<file path="src/rtl/silife_control_regs.sv">
// silife_control_regs
// Run-control register block for the cell grid. Decodes the loader's control
// write port into enable/wrap/period/limit registers, paces generation steps
// with a programmable down-counter, and hands each step to the grid through a
// one-deep pending slot released by i_step_ready.
//
// Optional feature macro: SILIFE_CTRL_READBACK_EN
//   Defined   : adds i_rd_addr / o_rd_data, a registered read port (1-cycle latency).
//   Undefined : the block is write-only and those ports do not exist.

module silife_control_regs #(
    parameter int STEP_BITS = 16
) (
    input  logic                 clk,
    input  logic                 reset,
    input  logic                 i_write,
    input  logic [23:0]          i_addr,
    input  logic [31:0]          i_data,
    input  logic                 i_step_ready,
    output logic                 o_enable,
    output logic                 o_wrap,
    output logic                 o_step,
    output logic [STEP_BITS-1:0] o_step_count,
    output logic                 o_overrun
`ifdef SILIFE_CTRL_READBACK_EN
    ,
    input  logic [23:0]          i_rd_addr,
    output logic [31:0]          o_rd_data
`endif
);

    localparam logic [23:0] ADDR_CTRL   = 24'h000000;
    localparam logic [23:0] ADDR_PERIOD = 24'h000001;
    localparam logic [23:0] ADDR_LIMIT  = 24'h000002;
    localparam logic [23:0] ADDR_COUNT  = 24'h000003;

    localparam logic [STEP_BITS-1:0] COUNT_ONE = STEP_BITS'(1);
    localparam logic [STEP_BITS-1:0] COUNT_MAX = '1;

    // Architectural state
    logic                 enable_q;
    logic                 wrap_q;
    logic                 overrun_q;
    logic                 pending_q;
    logic [23:0]          period_q;
    logic [23:0]          timer_q;
    logic [STEP_BITS-1:0] limit_q;
    logic [STEP_BITS-1:0] count_q;

    // Next-state values
    logic                 enable_d;
    logic                 wrap_d;
    logic                 overrun_d;
    logic                 pending_d;
    logic [23:0]          period_d;
    logic [23:0]          timer_d;
    logic [STEP_BITS-1:0] limit_d;
    logic [STEP_BITS-1:0] count_d;

    // Decoded events for the current cycle
    logic                 ctrl_wr;
    logic                 period_wr;
    logic                 limit_wr;
    logic                 step_req;
    logic                 clear_req;
    logic                 enable_rise;
    logic                 expire;
    logic                 issue;
    logic                 auto_stop;
    logic [23:0]          new_period;
    logic [STEP_BITS-1:0] count_inc;

    // Decode the write port and derive the per-cycle step events
    always_comb begin
        ctrl_wr     = i_write && (i_addr == ADDR_CTRL);
        period_wr   = i_write && (i_addr == ADDR_PERIOD);
        limit_wr    = i_write && (i_addr == ADDR_LIMIT);
        step_req    = ctrl_wr && i_data[2];
        clear_req   = ctrl_wr && i_data[3];
        enable_rise = ctrl_wr && i_data[0] && !enable_q;
        new_period  = (i_data[23:0] == 24'd0) ? 24'd1 : i_data[23:0];
        expire      = enable_q && (timer_q == 24'd0);
        issue       = pending_q && i_step_ready && !reset;
        count_inc   = (count_q == COUNT_MAX) ? count_q : (count_q + COUNT_ONE);
        auto_stop   = issue && !clear_req && (limit_q != '0) && (count_inc == limit_q);
    end

    // Next-state logic for the register file, timer, pending slot and counters
    always_comb begin
        wrap_d    = wrap_q;
        period_d  = period_q;
        limit_d   = limit_q;
        enable_d  = enable_q;
        timer_d   = timer_q;
        pending_d = pending_q;
        overrun_d = overrun_q;
        count_d   = count_q;

        if (ctrl_wr) begin
            wrap_d = i_data[1];
        end
        if (period_wr) begin
            period_d = new_period;
        end
        if (limit_wr) begin
            limit_d = i_data[STEP_BITS-1:0];
        end

        // A CTRL write overrides the auto-stop landing in the same cycle.
        if (ctrl_wr) begin
            enable_d = i_data[0];
        end else if (auto_stop) begin
            enable_d = 1'b0;
        end

        // Reloads take precedence over expiry; a frozen timer holds its value.
        if (enable_rise) begin
            timer_d = period_q - 24'd1;
        end else if (period_wr && enable_q) begin
            timer_d = new_period - 24'd1;
        end else if (expire) begin
            timer_d = period_q - 24'd1;
        end else if (enable_q) begin
            timer_d = timer_q - 24'd1;
        end

        // One-deep slot: expiry and single-step merge; an issue frees it.
        pending_d = (pending_q && !issue) || expire || step_req;

        if (clear_req) begin
            overrun_d = 1'b0;
        end else if (expire && pending_q && !issue) begin
            overrun_d = 1'b1;
        end

        if (clear_req) begin
            count_d = '0;
        end else if (issue) begin
            count_d = count_inc;
        end
    end

    // State registers with synchronous reset
    always_ff @(posedge clk) begin
        if (reset) begin
            enable_q  <= 1'b0;
            wrap_q    <= 1'b0;
            overrun_q <= 1'b0;
            pending_q <= 1'b0;
            period_q  <= 24'd1;
            timer_q   <= 24'd0;
            limit_q   <= '0;
            count_q   <= '0;
        end else begin
            enable_q  <= enable_d;
            wrap_q    <= wrap_d;
            overrun_q <= overrun_d;
            pending_q <= pending_d;
            period_q  <= period_d;
            timer_q   <= timer_d;
            limit_q   <= limit_d;
            count_q   <= count_d;
        end
    end

    // Drive outputs; the step pulse is the issue event itself
    always_comb begin
        o_enable     = enable_q;
        o_wrap       = wrap_q;
        o_overrun    = overrun_q;
        o_step_count = count_q;
        o_step       = issue;
    end

`ifdef SILIFE_CTRL_READBACK_EN
    // Registered read mux over the control registers
    always_ff @(posedge clk) begin
        if (reset) begin
            o_rd_data <= 32'd0;
        end else begin
            case (i_rd_addr)
                ADDR_CTRL:   o_rd_data <= {overrun_q, 29'd0, wrap_q, enable_q};
                ADDR_PERIOD: o_rd_data <= {8'd0, period_q};
                ADDR_LIMIT:  o_rd_data <= 32'(limit_q);
                ADDR_COUNT:  o_rd_data <= 32'(count_q);
                default:     o_rd_data <= 32'd0;
            endcase
        end
    end
`endif

endmodule
</file>
<file path="config.mk">
export PLATFORM = asap7
export DESIGN_NAME = silife_control_regs
export DESIGN_NICKNAME = d
export VERILOG_FILES = /design/src/rtl/silife_control_regs.sv
export SDC_FILE = /design/constraint.sdc
export NUM_CORES = 1
export LEC_CHECK = 0
export ABC_AREA = 1
export ABC_CLOCK_PERIOD_IN_PS = 590
export BUFFER_PORTS_ARGS = -buffer_cell BUFx2_ASAP7_75t_R
export CORE_UTILIZATION = 55
export CORNER = TC
export CTS_CLUSTER_SIZE = 10
export DETAILED_ROUTE_END_ITERATION = 16
export GPL_TIMING_DRIVEN = 0
export PLACE_DENSITY = 0.83
export SYNTH_ARGS = -nofsm -noshare
export SYNTH_HDL_FRONTEND = slang
export SYNTH_SLANG_ARGS = --single-unit
</file>
<file path="constraint.sdc">
# times in ps, capacitances in fF
create_clock -name clk -period 590 [get_ports clk]
set_clock_uncertainty 20 [all_clocks]
set_input_delay 59 -clock clk [delete_from_list [all_inputs] [get_ports clk]]
set_output_delay 59 -clock clk [all_outputs]
set_load 5 [all_outputs]
</file>
<file path="asap7_excerpts/config.mk">
# Excerpt of asap7/config.mk
# The design's config.mk overrides what is set with ?=.
export DONT_USE_CELLS          = *x1p*_ASAP7* *xp*_ASAP7*
export DONT_USE_CELLS          += SDF* ICG*
export PLACE_DENSITY ?= 0.60
export MIN_ROUTING_LAYER       ?= M2
export MIN_CLK_ROUTING_LAYER   ?= M4
export MAX_ROUTING_LAYER       ?= M7
</file>
<file path="asap7_excerpts/tech.lef">
# Excerpt of asap7/lef/asap7_tech_1x_201209.lef
LAYER M1
  TYPE ROUTING ;
  DIRECTION VERTICAL ;
  PITCH 0.036 ;
  WIDTH 0.018 ;
END M1
LAYER M2
  TYPE ROUTING ;
  DIRECTION HORIZONTAL ;
  WIDTH 0.018 ;
  PITCH 0.045 0.036 ;
END M2
LAYER M3
  TYPE ROUTING ;
  DIRECTION VERTICAL ;
  PITCH 0.036 ;
  WIDTH 0.018 ;
END M3
LAYER M4
  TYPE ROUTING ;
  DIRECTION HORIZONTAL ;
  PITCH 0.048 ;
  WIDTH 0.024 ;
END M4
LAYER M5
  TYPE ROUTING ;
  DIRECTION VERTICAL ;
  PITCH 0.048 ;
  WIDTH 0.024 ;
END M5
LAYER M6
  TYPE ROUTING ;
  DIRECTION HORIZONTAL ;
  PITCH 0.064 ;
  WIDTH 0.032 ;
END M6
LAYER M7
  TYPE ROUTING ;
  DIRECTION VERTICAL ;
  PITCH 0.064 ;
  WIDTH 0.032 ;
  TYPE ROUTING ;
  DIRECTION VERTICAL ;
END M7
# Excerpt of asap7/lef/asap7sc7p5t_28_R_1x_220121a.lef
SITE asap7sc7p5t
  CLASS CORE ;
  SIZE 0.054 BY 0.270 ;
END asap7sc7p5t
</file>
<file path="asap7_excerpts/setRC.tcl">
# Excerpt of asap7/setRC.tcl
# Resistance in kohm and capacitance in fF, per um of wire. Final timing uses extracted values instead.
set_layer_rc -layer M2 -resistance 4.62311E-02 -capacitance 1.84542E-01
set_layer_rc -layer M3 -resistance 3.63251E-02 -capacitance 1.53955E-01
set_layer_rc -layer M4 -resistance 2.03083E-02 -capacitance 1.89434E-01
set_layer_rc -layer M5 -resistance 1.93005E-02 -capacitance 1.71593E-01
set_layer_rc -layer M6 -resistance 1.18619E-02 -capacitance 1.76146E-01
set_layer_rc -layer M7 -resistance 1.25311E-02 -capacitance 1.47030E-01
set_wire_rc -signal -resistance 3.23151E-02 -capacitance 1.73323E-01
set_wire_rc -clock -resistance 5.13971E-02 -capacitance 1.44549E-01
</file>
<file path="asap7_excerpts/cells.lib">
/* Parts of the Liberty data used for synthesis and timing (excerpt, values as in the source).
   Cells: for some kinds of gate, the type with the most total area after synthesis of run 1. Some
   cells of the worst setup path after synthesis of run 1 are included. Delay tables are given for
   some arcs of that path, cut to the rows and columns near its slews and loads. The other tables
   are samples, cut to their first index points. Units and nominal conditions, the same in each
   file, are given once. Everything else is left out. */
/* asap7/lib/NLDM/asap7sc7p5t_AO_RVT_TT_nldm_211120.lib.gz */
library (asap7sc7p5t_AO_RVT_TT_nldm_211120) {
  delay_model : table_lookup;
  capacitive_load_unit (1,ff);
  leakage_power_unit : "1pW";
  time_unit : "1ps";
  voltage_unit : "1V";
  input_threshold_pct_fall : 50;
  input_threshold_pct_rise : 50;
  nom_temperature : 25;
  nom_voltage : 0.7;
  output_threshold_pct_fall : 50;
  output_threshold_pct_rise : 50;
  slew_lower_threshold_pct_fall : 10;
  slew_lower_threshold_pct_rise : 10;
  slew_upper_threshold_pct_fall : 90;
  slew_upper_threshold_pct_rise : 90;
  operating_conditions (PVT_0P7V_25C) {
    process : 1;
    temperature : 25;
    voltage : 0.7;
  }
  lu_table_template (delay_template_7x7_x1) {
    variable_1 : input_net_transition;
    variable_2 : total_output_net_capacitance;
  }
  cell (AOI21x1_ASAP7_75t_R) {
    area : 0.11664;
    leakage_power () {
      value : 126.959;
    }
    pin (Y) {
      direction : output;
      function : "(!A1 * !B) + (!A2 * !B)";
      timing () {
        related_pin : "A2";
        timing_sense : negative_unate;
        timing_type : combinational;
        cell_rise (delay_template_7x7_x1) {
          index_1 ("10, 20, 40");
          index_2 ("0.36, 0.72");
          values ( \
            "10.205, 11.6247", \
            "12.4691, 14.1163", \
            "15.6743, 17.6764" \
          );
        }
      }
    }
    pin (A1) {
      direction : input;
      capacitance : 1.11252;
    }
    pin (A2) {
      direction : input;
      capacitance : 0.963289;
    }
    pin (B) {
      direction : input;
      capacitance : 1.13437;
    }
  }
}
/* asap7/lib/NLDM/asap7sc7p5t_OA_RVT_TT_nldm_211120.lib.gz */
library (asap7sc7p5t_OA_RVT_TT_nldm_211120) {
  lu_table_template (delay_template_7x7_x1) {
    variable_1 : input_net_transition;
    variable_2 : total_output_net_capacitance;
  }
  cell (OAI21x1_ASAP7_75t_R) {
    area : 0.11664;
    pin (Y) {
      direction : output;
      function : "(!A1 * !A2) + (!B)";
      timing () {
        related_pin : "A1";
        timing_sense : negative_unate;
        timing_type : combinational;
        cell_fall (delay_template_7x7_x1) {
          index_1 ("5, 10, 20");
          index_2 ("0.72, 1.44");
          values ( \
            "7.64595, 9.78613", \
            "8.78214, 10.9496", \
            "10.4612, 12.9974" \
          );
        }
      }
    }
    pin (A1) {
      direction : input;
      capacitance : 1.1124;
    }
    pin (A2) {
      direction : input;
      capacitance : 0.952497;
    }
    pin (B) {
      direction : input;
      capacitance : 1.25069;
    }
  }
}
/* asap7/lib/NLDM/asap7sc7p5t_SEQ_RVT_TT_nldm_220123.lib */
library (asap7sc7p5t_SEQ_RVT_TT_nldm_220123) {
  lu_table_template (delay_template_7x7) {
    variable_1 : input_net_transition;
    variable_2 : total_output_net_capacitance;
  }
  power_lut_template (passive_power_template_7x1) {
    variable_1 : input_transition_time;
  }
  cell (DFFHQNx1_ASAP7_75t_R) {
    area : 0.2916;
    leakage_power () {
      value : 229.737;
    }
    pin (QN) {
      direction : output;
      function : "IQN";
      timing () {
        related_pin : "CLK";
        timing_sense : non_unate;
        timing_type : rising_edge;
        cell_rise (delay_template_7x7) {
          index_1 ("5, 10, 20");
          index_2 ("2.88, 5.76");
          values ( \
            "59.6949, 73.0025", \
            "61.4278, 74.7336", \
            "64.6866, 77.9935" \
          );
        }
      }
    }
    pin (CLK) {
      direction : input;
      capacitance : 0.474736;
      internal_power () {
        when : "(!D * !QN)";
        fall_power (passive_power_template_7x1) {
          index_1 ("5, 10");
          values ( \
            "0.573837, 0.570405" \
          );
        }
      }
    }
    pin (D) {
      direction : input;
      capacitance : 0.558822;
    }
    ff (IQN,IQNN) {
      clocked_on : "CLK";
      next_state : "!D";
    }
  }
}
/* asap7/lib/NLDM/asap7sc7p5t_SIMPLE_RVT_TT_nldm_211120.lib.gz */
library (asap7sc7p5t_SIMPLE_RVT_TT_nldm_211120) {
  lu_table_template (delay_template_7x7_x1) {
    variable_1 : input_net_transition;
    variable_2 : total_output_net_capacitance;
  }
  power_lut_template (power_template_7x7_x1) {
    variable_1 : input_transition_time;
    variable_2 : total_output_net_capacitance;
  }
  cell (NAND2x1_ASAP7_75t_R) {
    area : 0.08748;
    leakage_power () {
      value : 91.2355;
    }
    pin (Y) {
      direction : output;
      function : "(!A) + (!B)";
      timing () {
        related_pin : "A";
        timing_sense : negative_unate;
        timing_type : combinational;
        cell_rise (delay_template_7x7_x1) {
          index_1 ("20, 40, 80");
          index_2 ("2.88, 5.76, 11.52");
          values ( \
            "24.5881, 36.0576, 58.8838", \
            "32.1452, 43.7216, 66.2966", \
            "43.9521, 58.3469, 81.6269" \
          );
        }
      }
      timing () {
        related_pin : "B";
        timing_sense : negative_unate;
        timing_type : combinational;
        cell_fall (delay_template_7x7_x1) {
          index_1 ("40, 80, 160");
          index_2 ("1.44, 2.88, 5.76");
          values ( \
            "16.8992, 23.1671, 32.7547", \
            "21.3879, 30.0204, 43.0511", \
            "26.6206, 38.4652, 56.308" \
          );
        }
      }
      internal_power () {
        related_pin : "B";
        rise_power (power_template_7x7_x1) {
          index_1 ("5, 10, 20");
          index_2 ("0.72, 1.44");
          values ( \
            "0.193895, 0.201608", \
            "0.186267, 0.19231", \
            "0.178721, 0.183319" \
          );
        }
      }
    }
    pin (A) {
      direction : input;
      capacitance : 0.990183;
    }
    pin (B) {
      direction : input;
      capacitance : 0.990331;
    }
  }
  cell (NOR2x1_ASAP7_75t_R) {
    area : 0.08748;
    pin (Y) {
      direction : output;
      function : "(!A * !B)";
      timing () {
        related_pin : "B";
        timing_sense : negative_unate;
        timing_type : combinational;
        cell_fall (delay_template_7x7_x1) {
          index_1 ("10, 20, 40");
          index_2 ("0.72, 1.44, 2.88");
          values ( \
            "9.06089, 11.5417, 16.4448", \
            "11.6821, 14.8341, 19.867", \
            "15.2783, 19.5744, 26.2043" \
          );
        }
      }
    }
    pin (A) {
      direction : input;
      capacitance : 1.00136;
    }
    pin (B) {
      direction : input;
      capacitance : 1.01718;
    }
  }
  cell (NOR2x2_ASAP7_75t_R) {
    area : 0.1458;
    pin (Y) {
      direction : output;
      function : "(!A * !B)";
      timing () {
        related_pin : "A";
        timing_sense : negative_unate;
        timing_type : combinational;
        cell_fall (delay_template_7x7_x1) {
          index_1 ("40, 80");
          index_2 ("5.76, 11.52, 23.04");
          values ( \
            "27.9938, 37.7915, 56.8479", \
            "37.7358, 50.7992, 71.1425" \
          );
        }
      }
    }
    pin (A) {
      direction : input;
      capacitance : 1.93079;
    }
    pin (B) {
      direction : input;
      capacitance : 2.05083;
    }
  }
}
</file>
# == Cells and area after synthesis of run 1, for the excerpt's cell types ==
# synth_cell_usage
cell_type,count,area_um2
DFFHQNx1,84,24.494
NAND2x1,111,9.710
AOI21x1,77,8.981
NOR2x1,74,6.474
OAI21x1,45,5.249
NOR2x2,6,0.875
other types (36),469,46.569
all cells,866,102.352

# == Slew, load and delay along the worst setup path after synthesis of run 1 ==
# Ideal clock, no wire load.
# synth_path_start
path_type,reg2reg
launch_clock_arrival_ps,0.0
# synth_arcs
cell_type,pins,edge_in_out,input_transition_ps,load_fF,cell_delay_ps,out_arrival_ps
DFFHQNx1,CLK to QN,rise to rise,0.0,3.27,59.8,59.8
NOR2x1,A to Y,rise to fall,40.4,4.63,34.1,93.9
NAND2x1,A to Y,fall to rise,41.1,5.03,41.2,135.1
NOR2x2,A to Y,rise to fall,54.8,10.08,39.9,174.9
NAND2x1,A to Y,fall to rise,47.3,4.67,41.8,216.7
NAND2x1,B to Y,rise to fall,53.4,1.60,19.2,235.9
NOR2x1,B to Y,fall to rise,23.0,1.13,14.9,250.8
AOI21x1,B to Y,rise to fall,19.5,1.29,12.7,263.5
NAND3x1,A to Y,fall to rise,17.9,1.02,15.4,278.9
NOR2x1,B to Y,rise to fall,21.9,0.99,13.2,292.1
NAND2x1,B to Y,fall to rise,13.7,1.11,13.1,305.2
OAI21x1,A1 to Y,rise to fall,17.3,0.96,10.8,316.0
AOI21x1,A2 to Y,fall to rise,13.5,0.56,11.8,327.8
# synth_capture
arrival_time_ps,327.8
required_ps,548.4
slack_ps,220.6

==> results.cfg, run 1 <==
[worst_setup_path]
worst-r2r-cell-count = 11
cpMostUsedCell = NAND2x1_ASAP7_75t_R
path_delay_family = simple AND/OR/NAND/NOR gates
worstSetupStartpointType = flop
cpMaxStageDelayCell = DFFHQNx1_ASAP7_75t_R
regToRegSetupSlack_ps = 172
worst-endpoint-required_ps = 626
timing.critical_path.buf_inv = 2
class_of_the_most_critical_setup_path = flop to flop
critical_path.max_stage_delay_ps = 69
worstSetupPathDepth = 11
cp_data_arrival_time_ps = 454
critPathMaxFanout = 9
crit_chain = NAND2x1 -> OR3x2 -> NOR2x2 -> NAND2x1 -> INVx2 -> NAND2x2 -> INVx2 -> NAND2x1 -> AND3x1 -> OA21x2 -> OA21x2
cp-end-kind = flop

[logic_synthesis]
netlist_top_cells_area = DFFHQNx1_ASAP7_75t_R, NAND2x1_ASAP7_75t_R, AOI21x1_ASAP7_75t_R
netlist.area_leader.share_pct = 23.9
largest_area_contributor_in_the_synthesized_netlist = DFFHQNx1_ASAP7_75t_R
synthCells = 866
asyncSetResetFlopFracSynth_pct = 0
synth-warning-count = 1
post_syn_area_per_cell_sq_um = 0.118
synth.distinct_cells = 42
yosys.cell_count.top_type = NAND2x1_ASAP7_75t_R
post_synth_most_frequent_cells = NAND2x1_ASAP7_75t_R, INVx1_ASAP7_75t_R, DFFHQNx1_ASAP7_75t_R
postSynthRegisterBits = 84
netlist_area_sq_um = 102
yosys_most_used_dff = DFFHQNx1_ASAP7_75t_R
syn_nets = 926
seq_area_frac_synth_pct = 23.9

[status]
run_status = finished clean

[clocking]
cts_max_path_buffers = 2
hold_buffers = 12
cts-buffers-inserted = 9
clock_latency_ps = 68
h-tree-depth = 3
clock_sink_count = 84
tritoncts = done
cts.reportedPaths.clkPinSlew_ps = 26
clockRootBuffer = BUFx4_ASAP7_75t_R
cts_repair_resize_count = 0
postCtsSetupBuffers = 0

[pwr]
power.density_cell_area_nw_per_um2 = 2980
finalPower_w = 0.000339
ir_drop_v = 0.00172
power.leakage_nw = 117

[finish]
num-fill-cells = 958
postLayoutCellArea_sq_um = 114
diodes = 0
final_nets = 1020
post_route_cells_drive_above_1_share_pct = 33.4
flow.area_growth_from_synthesis_pct = 11.2
final_cell_count_no_fill = 1065

[die]
floorplan.core_area_sq_um = 184
initial_utilization_pct = 55.7
io_pins = 80
die_area_sq_um = 245
core.rowCount = 50
die_h_um = 15.6
die_w_um = 15.6

[sta]
layout_worst_path_cycle_share_pct = 70.9
finalHoldViolations = 0
max-slew-margin-rel_pct = 67.6
setup_violations = 0
fmax_mhz = 2390
period_minus_slack_ps = 418
worst_slew_pin_slew_ps = 104
fin_hold_ws_ps = 3.77
count_of_pins_over_their_slew_limit = 0
final.setup.tns_ps = 0
rsz0062_at_grt = no

[drt]
detailedRoute.firstIterationViolations = 96
vias = 7977
route.detailed.drc = 0
post_drt_via_cell_ratio = 7.49
route.m3.wl_um = 1120
final_wirelength_um = 2340
m4_routed_wl_um = 268
ant_nets = 0
wirelength_m2_um = 908
routedWlPerCell_um = 2.20
drt_pass1_iterations = 4

[placement]
post_dp_cell_area_sq_um = 110
portBuffers = 68
place_hpwl_um = 1830
place.gp.congestion = 0.576
dp_cells = 1034

[min_path]
min_path_cells = 2
hold_path_class = input pin to flop

[global_routing]
grt_max_degree = 14
gr-usage-all-layers_pct = 11.7
overflow = 0
grt_pass1_vias = 7114
first_pass_grt_wire_length_um = 3630

[run]
cap_violations = 0
report_power, final:
group | switching [W] | internal [W] | leakage, nW | total [W]
clock | 0.0000625 | 0.0000816 | 3.39 | 0.000144
combinational | 0.0000167 | 0.0000109 | 95.5 | 0.0000276
sequential | 0.0000000000125 | 0.000167 | 18.3 | 0.000167
placed cells by master, fill, tap and decap left out, types with 22 or more instances in the layout:
| master | netlist | layout |
|---|---|---|
| BUFx2_ASAP7_75t_R | 31 | 116 |
| NAND2x1_ASAP7_75t_R | 111 | 111 |
| INVx1_ASAP7_75t_R | 101 | 101 |
| DFFHQNx1_ASAP7_75t_R | 84 | 84 |
| AOI21x1_ASAP7_75t_R | 77 | 77 |
| NOR2x1_ASAP7_75t_R | 74 | 74 |
| OA21x2_ASAP7_75t_R | 64 | 64 |
| AO21x1_ASAP7_75t_R | 50 | 50 |
| OAI21x1_ASAP7_75t_R | 45 | 45 |
| XOR2x2_ASAP7_75t_R | 37 | 37 |
| OA211x2_ASAP7_75t_R | 29 | 29 |
| NAND3x1_ASAP7_75t_R | 22 | 22 |
registers in the layout, indices dropped and copies added (netlist names):
register / flops
o_wrap: 1
period_q: 24
o_step_count: 16
o_overrun: 1
limit_q: 16
o_enable: 1
timer_q: 24
pending_q: 1
logic make-up (layout without fill, tap and decap cells):
group                     count (synthesis)  count (layout)  synth area share [%]
and+or+nand+nor                         309             309                  30.5
DFF                                      84              84                  23.9
xor gates and xnor gates                 50              50                  7.86
AOI/OAI and AO/OA                       280             280                  30.3
buffers and inverters                   143             242                  7.38
final timing paths:
path,from,to
hold reg to reg,o_overrun,o_overrun
setup / recovery,timer_q[0],timer_q[10]
setup reg to reg,timer_q[0],timer_q[10]
hold / removal,i_data[12],period_q[12]
routing by layer:
layer	share of wire (%)	GRT usage (%)
M2	39	28.5
M3	48	23.3
M4	11	2.66
M5	1.7	2.48
M6	0	0
M7	0	0
final cells by class:
type / count / area [sq um] / share of cell area, %
Sequential cell: 84 / 24.5 / 21.5
Clock buffer: 16 / 2.46 / 2.17
Multi-Input combinational cell: 639 / 70.3 / 61.8
Timing Repair Buffer: 83 / 6.05 / 5.32
Buffer: 36 / 2.76 / 2.42
Inverter: 107 / 4.80 / 4.22
Tap cell: 100 / 2.92 / 2.56
metrics by stage:
| stage | utilization, % | setup slack (ps) |
|---|---|---|
| floorplan | - | 221 |
| global placement | 60.0 | 183 |
| detailed placement | 60.0 | 182 |
| CTS | 61.8 | 184 |
| global route | 61.9 | 166 |
| finish | 61.9 | 172 |
No activity file was read; power rests on OpenSTA's default activity.
==> inputs of run 2 (changes only) <==
- ABC_CLOCK_PERIOD_IN_PS: 590 -> 426
- clock period: 590 -> 426 ps (I/O delays scaled with it)
==> run 2 against run 1 <==
Worst setup slack got worse by 160 ps; via count rose by 1.4%; final area rose by 1.5%; register-to-register slack got worse by 160 ps; final cell count rose by 2.2%; non-clock buffer count rose by 23; critical path depth did not move; die area did not move; clock power rose by 39%; sequential power rose by 39%; global-route usage rose by 0.13 points.
==> results.cfg, run 2 (same netlist as run 1, synthesis figures left out) <==
[die]
die_h_um = 15.6
floorplan.core_area_sq_um = 184
io_pins = 80
core.rowCount = 50
initial_utilization_pct = 55.7
die_w_um = 15.6
die_area_sq_um = 245

[pwr]
power.net_switching_w = 0.000111
ir_drop_v = 0.00240
power.switching_fraction_pct = 23.5
internal_power_w = 0.000362
power.leakage_nw = 119
share_seq_of_total_power_pct = 48.9
power.density_cell_area_nw_per_um2 = 4100
power.combinational.fraction_pct = 8.8
pwr-share-clk_pct = 42.3

[worst_setup_path]
cpMaxStageDelayCell = DFFHQNx1_ASAP7_75t_R
cp_data_arrival_time_ps = 453
worst-endpoint-required_ps = 461
class_of_the_most_critical_setup_path = flop to flop
cpMostUsedCell = NAND2x1_ASAP7_75t_R
worstSetupStartpointType = flop
path_delay_family = simple AND/OR/NAND/NOR gates
critPathMaxFanout = 9
cp-end-kind = flop
critical_path.max_stage_delay_ps = 69
crit_chain = NAND2x1 -> OR3x2 -> NOR2x2 -> NAND2x1 -> INVx2 -> NAND2x2 -> INVx2 -> NAND2x1 -> AND3x1 -> OA21x2 -> OA21x2
timing.critical_path.buf_inv = 2

[global_routing]
gr-usage-all-layers_pct = 11.9
overflow = 0
first_pass_grt_wire_length_um = 3680
grt_pass1_vias = 7233
grt_max_degree = 14

[placement]
portBuffers = 68
place_hpwl_um = 1830
post_dp_cell_area_sq_um = 110
place.gp.congestion = 0.576

[sta]
finalHoldViolations = 0
count_of_pins_over_their_slew_limit = 0
rsz0062_at_grt = no
setup_violations = 0
fin_hold_ws_ps = 3.05
layout_worst_path_cycle_share_pct = 98.1
final.setup.tns_ps = 0
period_minus_slack_ps = 418
fmax_mhz = 2390
worst_slew_pin_slew_ps = 104
max-slew-margin-rel_pct = 67.5

[drt]
detailedRoute.firstIterationViolations = 120
post_drt_via_cell_ratio = 7.44
drt_pass1_iterations = 4
final_wirelength_um = 2360
ant_nets = 0
route.detailed.drc = 0
vias = 8091
routedWlPerCell_um = 2.17

[finish]
final_nets = 1043
layout.cells.most_common_list = BUFx2_ASAP7_75t_R, NAND2x1_ASAP7_75t_R, INVx1_ASAP7_75t_R, DFFHQNx1_ASAP7_75t_R, AOI21x1_ASAP7_75t_R
mostFrequentLayoutCell = BUFx2_ASAP7_75t_R
reg_top3 = period_q x24, timer_q x24
multi_input_area_sq_um = 70.3
diodes = 0
num-fill-cells = 956
flow.area_growth_from_synthesis_pct = 12.8
postLayoutCellArea_sq_um = 115
post_route_cells_drive_above_1_share_pct = 34.9
register_area_sq_um = 24.5

[clocking]
cts_repair_resize_count = 0
h-tree-depth = 3
cts_max_path_buffers = 2
cts-buffers-inserted = 9
cts.reportedPaths.clkPinSlew_ps = 26
clock_sink_count = 84
tritoncts = done
postCtsSetupBuffers = 0
clockRootBuffer = BUFx4_ASAP7_75t_R
clock_latency_ps = 67

[run]
cap_violations = 0

[status]
run_status = finished clean

[min_path]
hold_path_class = input pin to flop
run 2: worst min-delay path, stage by stage:
cell,delay [ps]
BUFx2_ASAP7_75t_R,15
BUFx2_ASAP7_75t_R,23
OA21x2_ASAP7_75t_R,25
run 2: area by class of cell:
| class | count | area share [%] |
|---|---|---|
| buffer | 36 | 2.39 |
| clock buffer | 16 | 2.13 |
| inverter | 107 | 4.15 |
| multi-input combinational | 639 | 60.9 |
| sequential | 84 | 21.2 |
| tap | 100 | 2.53 |
| timing repair buffer | 106 | 6.69 |
run 2: power groups by stage:
stage                     sequential (W)  clock [W]  combinational [W]
final                           0.000232   0.000200          0.0000418
after global routing            0.000232   0.000206          0.0000434
after CTS                       0.000232   0.000198          0.0000409
after detailed placement        0.000242          0          0.0000354
after global placement          0.000242          0          0.0000351
after floorplan                 0.000242          0          0.0000193
run 2: metal layers:
layer / wire (um) / vias up / track usage, %
M1: - / 3122 / -
M7: 0 / - / 0
M4: 275 / 47 / 2.69
M3: 1140 / 563 / 23.6
M5: 40 / 0 / 2.51
M2: 905 / 4359 / 28.8
M6: 0 / 0 / 0
run 2: through the flow:
step           instances  utilization (%)  setup WS (ps)  total power [W]
6_report            1088             62.8           8.24         0.000474
3_3_place_gp        1034             60.0           21.2         0.000277
5_1_grt             1088             62.8           1.65         0.000481
4_1_cts             1085             62.7           20.2         0.000471
2_1_floorplan        866                -           56.6         0.000261
3_5_place_dp        1034             60.0           19.4         0.000277
run 2: timing repair:
item / 4_1_cts / 5_1_grt
hold buffers: 35 / 3
endpoints found under the setup margin: 0 / 0
hold endpoints to repair: 46 / 3
run 2: final timing paths:
| path | endpoint | slack, ps | start | depth (start not counted) |
|---|---|---|---|---|
| worst max-delay path | timer_q[10] | 8 | timer_q[0] | 11 |
| worst min-delay path | period_q[22] | 3 | i_data[22] | 3 |
| worst max register to register | timer_q[10] | 8 | timer_q[0] | 11 |
| worst min register to register | o_overrun | 47 | o_overrun | 2 |
==> inputs of run 3 (changes only) <==
- ABC_CLOCK_PERIOD_IN_PS: 426 -> 530
- clock period: 426 -> 530 ps (I/O delays scaled with it)
==> run 3 against run 2 <==
Maximum frequency rose by 0.31%; power fell by 20%; final area fell by 1.1%; via count fell by 1.5%; critical path depth did not move; worst setup slack improved by 110 ps; final cell count fell by 1.7%; count of clock-buffer cells in the layout did not move; routed wire length fell by 1.4%; clock power fell by 20%; critical path type unchanged; critical endpoint unchanged.
==> results.cfg, run 3 (same netlist as run 1, synthesis figures left out) <==
[sta]
setup_violations = 0
fmax_mhz = 2400
count_of_pins_over_their_slew_limit = 0
final.setup.tns_ps = 0
worst_slew_pin_slew_ps = 103
period_minus_slack_ps = 416
rsz0062_at_grt = no
finalHoldViolations = 0
max-slew-margin-rel_pct = 67.7
layout_worst_path_cycle_share_pct = 78.6

[clocking]
clock_latency_ps = 67
h-tree-depth = 3
cts_max_path_buffers = 2
cts-buffers-inserted = 9
tritoncts = done
clock_sink_count = 84
cts_repair_resize_count = 0
clockRootBuffer = BUFx4_ASAP7_75t_R
cts.reportedPaths.clkPinSlew_ps = 28
postCtsSetupBuffers = 0

[die]
io_pins = 80
die_h_um = 15.6
floorplan.core_area_sq_um = 184
core.rowCount = 50
die_area_sq_um = 245
initial_utilization_pct = 55.7
die_w_um = 15.6

[global_routing]
grt_max_degree = 14
grt_pass1_vias = 7141
first_pass_grt_wire_length_um = 3640
overflow = 0
gr-usage-all-layers_pct = 11.7

[finish]
flow.area_growth_from_synthesis_pct = 11.5
reg_top3 = period_q x24, timer_q x24
diodes = 0
final_cell_count_no_fill = 1070
mostFrequentLayoutCell = BUFx2_ASAP7_75t_R
post_route_cells_drive_above_1_share_pct = 33.7
final_nets = 1025
layout.cells.most_common_list = BUFx2_ASAP7_75t_R, NAND2x1_ASAP7_75t_R, INVx1_ASAP7_75t_R, DFFHQNx1_ASAP7_75t_R, AOI21x1_ASAP7_75t_R
final_core_area_utilization_pct = 62.1

[drt]
post_drt_via_cell_ratio = 7.45
drt_pass1_iterations = 4
routedWlPerCell_um = 2.17
ant_nets = 0
route.detailed.drc = 0
vias = 7967
detailedRoute.firstIterationViolations = 111
final_wirelength_um = 2330

[worst_setup_path]
class_of_the_most_critical_setup_path = flop to flop
cp_data_arrival_time_ps = 452
cp-end-kind = flop
worstSetupStartpointType = flop
worst-endpoint-required_ps = 565
critPathMaxFanout = 9

[placement]
place_hpwl_um = 1830
place.gp.congestion = 0.576
dp_cells = 1034
portBuffers = 68

[pwr]
power.leakage_nw = 118
power.density_cell_area_nw_per_um2 = 3310
finalPower_w = 0.000378
ir_drop_v = 0.00192

[min_path]
hold_path_class = input pin to flop

[run]
cap_violations = 0

[status]
run_status = finished clean
## run 3: cell count changes in the layout (fill, tap and decap cells not counted)
cell and delta:
BUFx2_ASAP7_75t_R -18
## run 3: worst paths after layout
path                                    end        from  cells after the start  slack [ps]
worst max-delay path            timer_q[10]  timer_q[0]                     11         114
worst min-delay path            limit_q[11]  i_data[11]                      2           3
worst max register to register  timer_q[10]  timer_q[0]                     11         114
worst min register to register    o_overrun   o_overrun                      2          47
## run 3: report_power, final
group,internal (W),leakage [nW],switching [W]
Clock,0.0000908,3.39,0.0000696
Sequential,0.000186,18.3,0.0000000000139
Combinational,0.0000126,95.9,0.0000186
Total,0.000290,118,0.0000881
## run 3: cell type report
type / count / area, sq um
repair buffers: 88 / 6.42
flip-flops and latches: 84 / 24.5
multi-input cells: 639 / 70.3
inverters: 107 / 4.80
fillers: 955 / 69.6
well taps: 100 / 2.92
clock buffers: 16 / 2.46
plain buffers: 36 / 2.76
## run 3: worst max-delay path, stage by stage (launching register included)
cell and delay, ps:
DFFHQNx1_ASAP7_75t_R 69, NAND2x1_ASAP7_75t_R 36, OR3x2_ASAP7_75t_R 38, NOR2x2_ASAP7_75t_R 28, NAND2x1_ASAP7_75t_R 25, INVx2_ASAP7_75t_R 28
NAND2x2_ASAP7_75t_R 36, INVx2_ASAP7_75t_R 33, NAND2x1_ASAP7_75t_R 18, AND3x1_ASAP7_75t_R 25, OA21x2_ASAP7_75t_R 21, OA21x2_ASAP7_75t_R 20
## run 3: repair_timing
| item | 4_1_cts | 5_1_grt |
|---|---|---|
| setup endpoints to repair | 0 | 0 |
| hold endpoints to repair | 21 | 0 |
| hold buffers | 20 | 0 |
## run 3: stage by stage
stage                     setup slack [ps]  hold slack (ps)  area, sq um
after floorplan                        161             43.8          102
after global placement                 125             47.3          110
after detailed placement               123             47.6          110
after CTS                              124             2.62          114
after global routing                   106            0.158          114
final                                  114             3.30          114
## run 3: metal layers
metal  track usage, %  wire [um]  vias up
M1                  -          -     3086
M2               28.6        887     4264
M3               23.3       1120      564
M4               2.62        281       53
M5               2.44         40        0
M6                  0          0        0
M7                  0          0        -
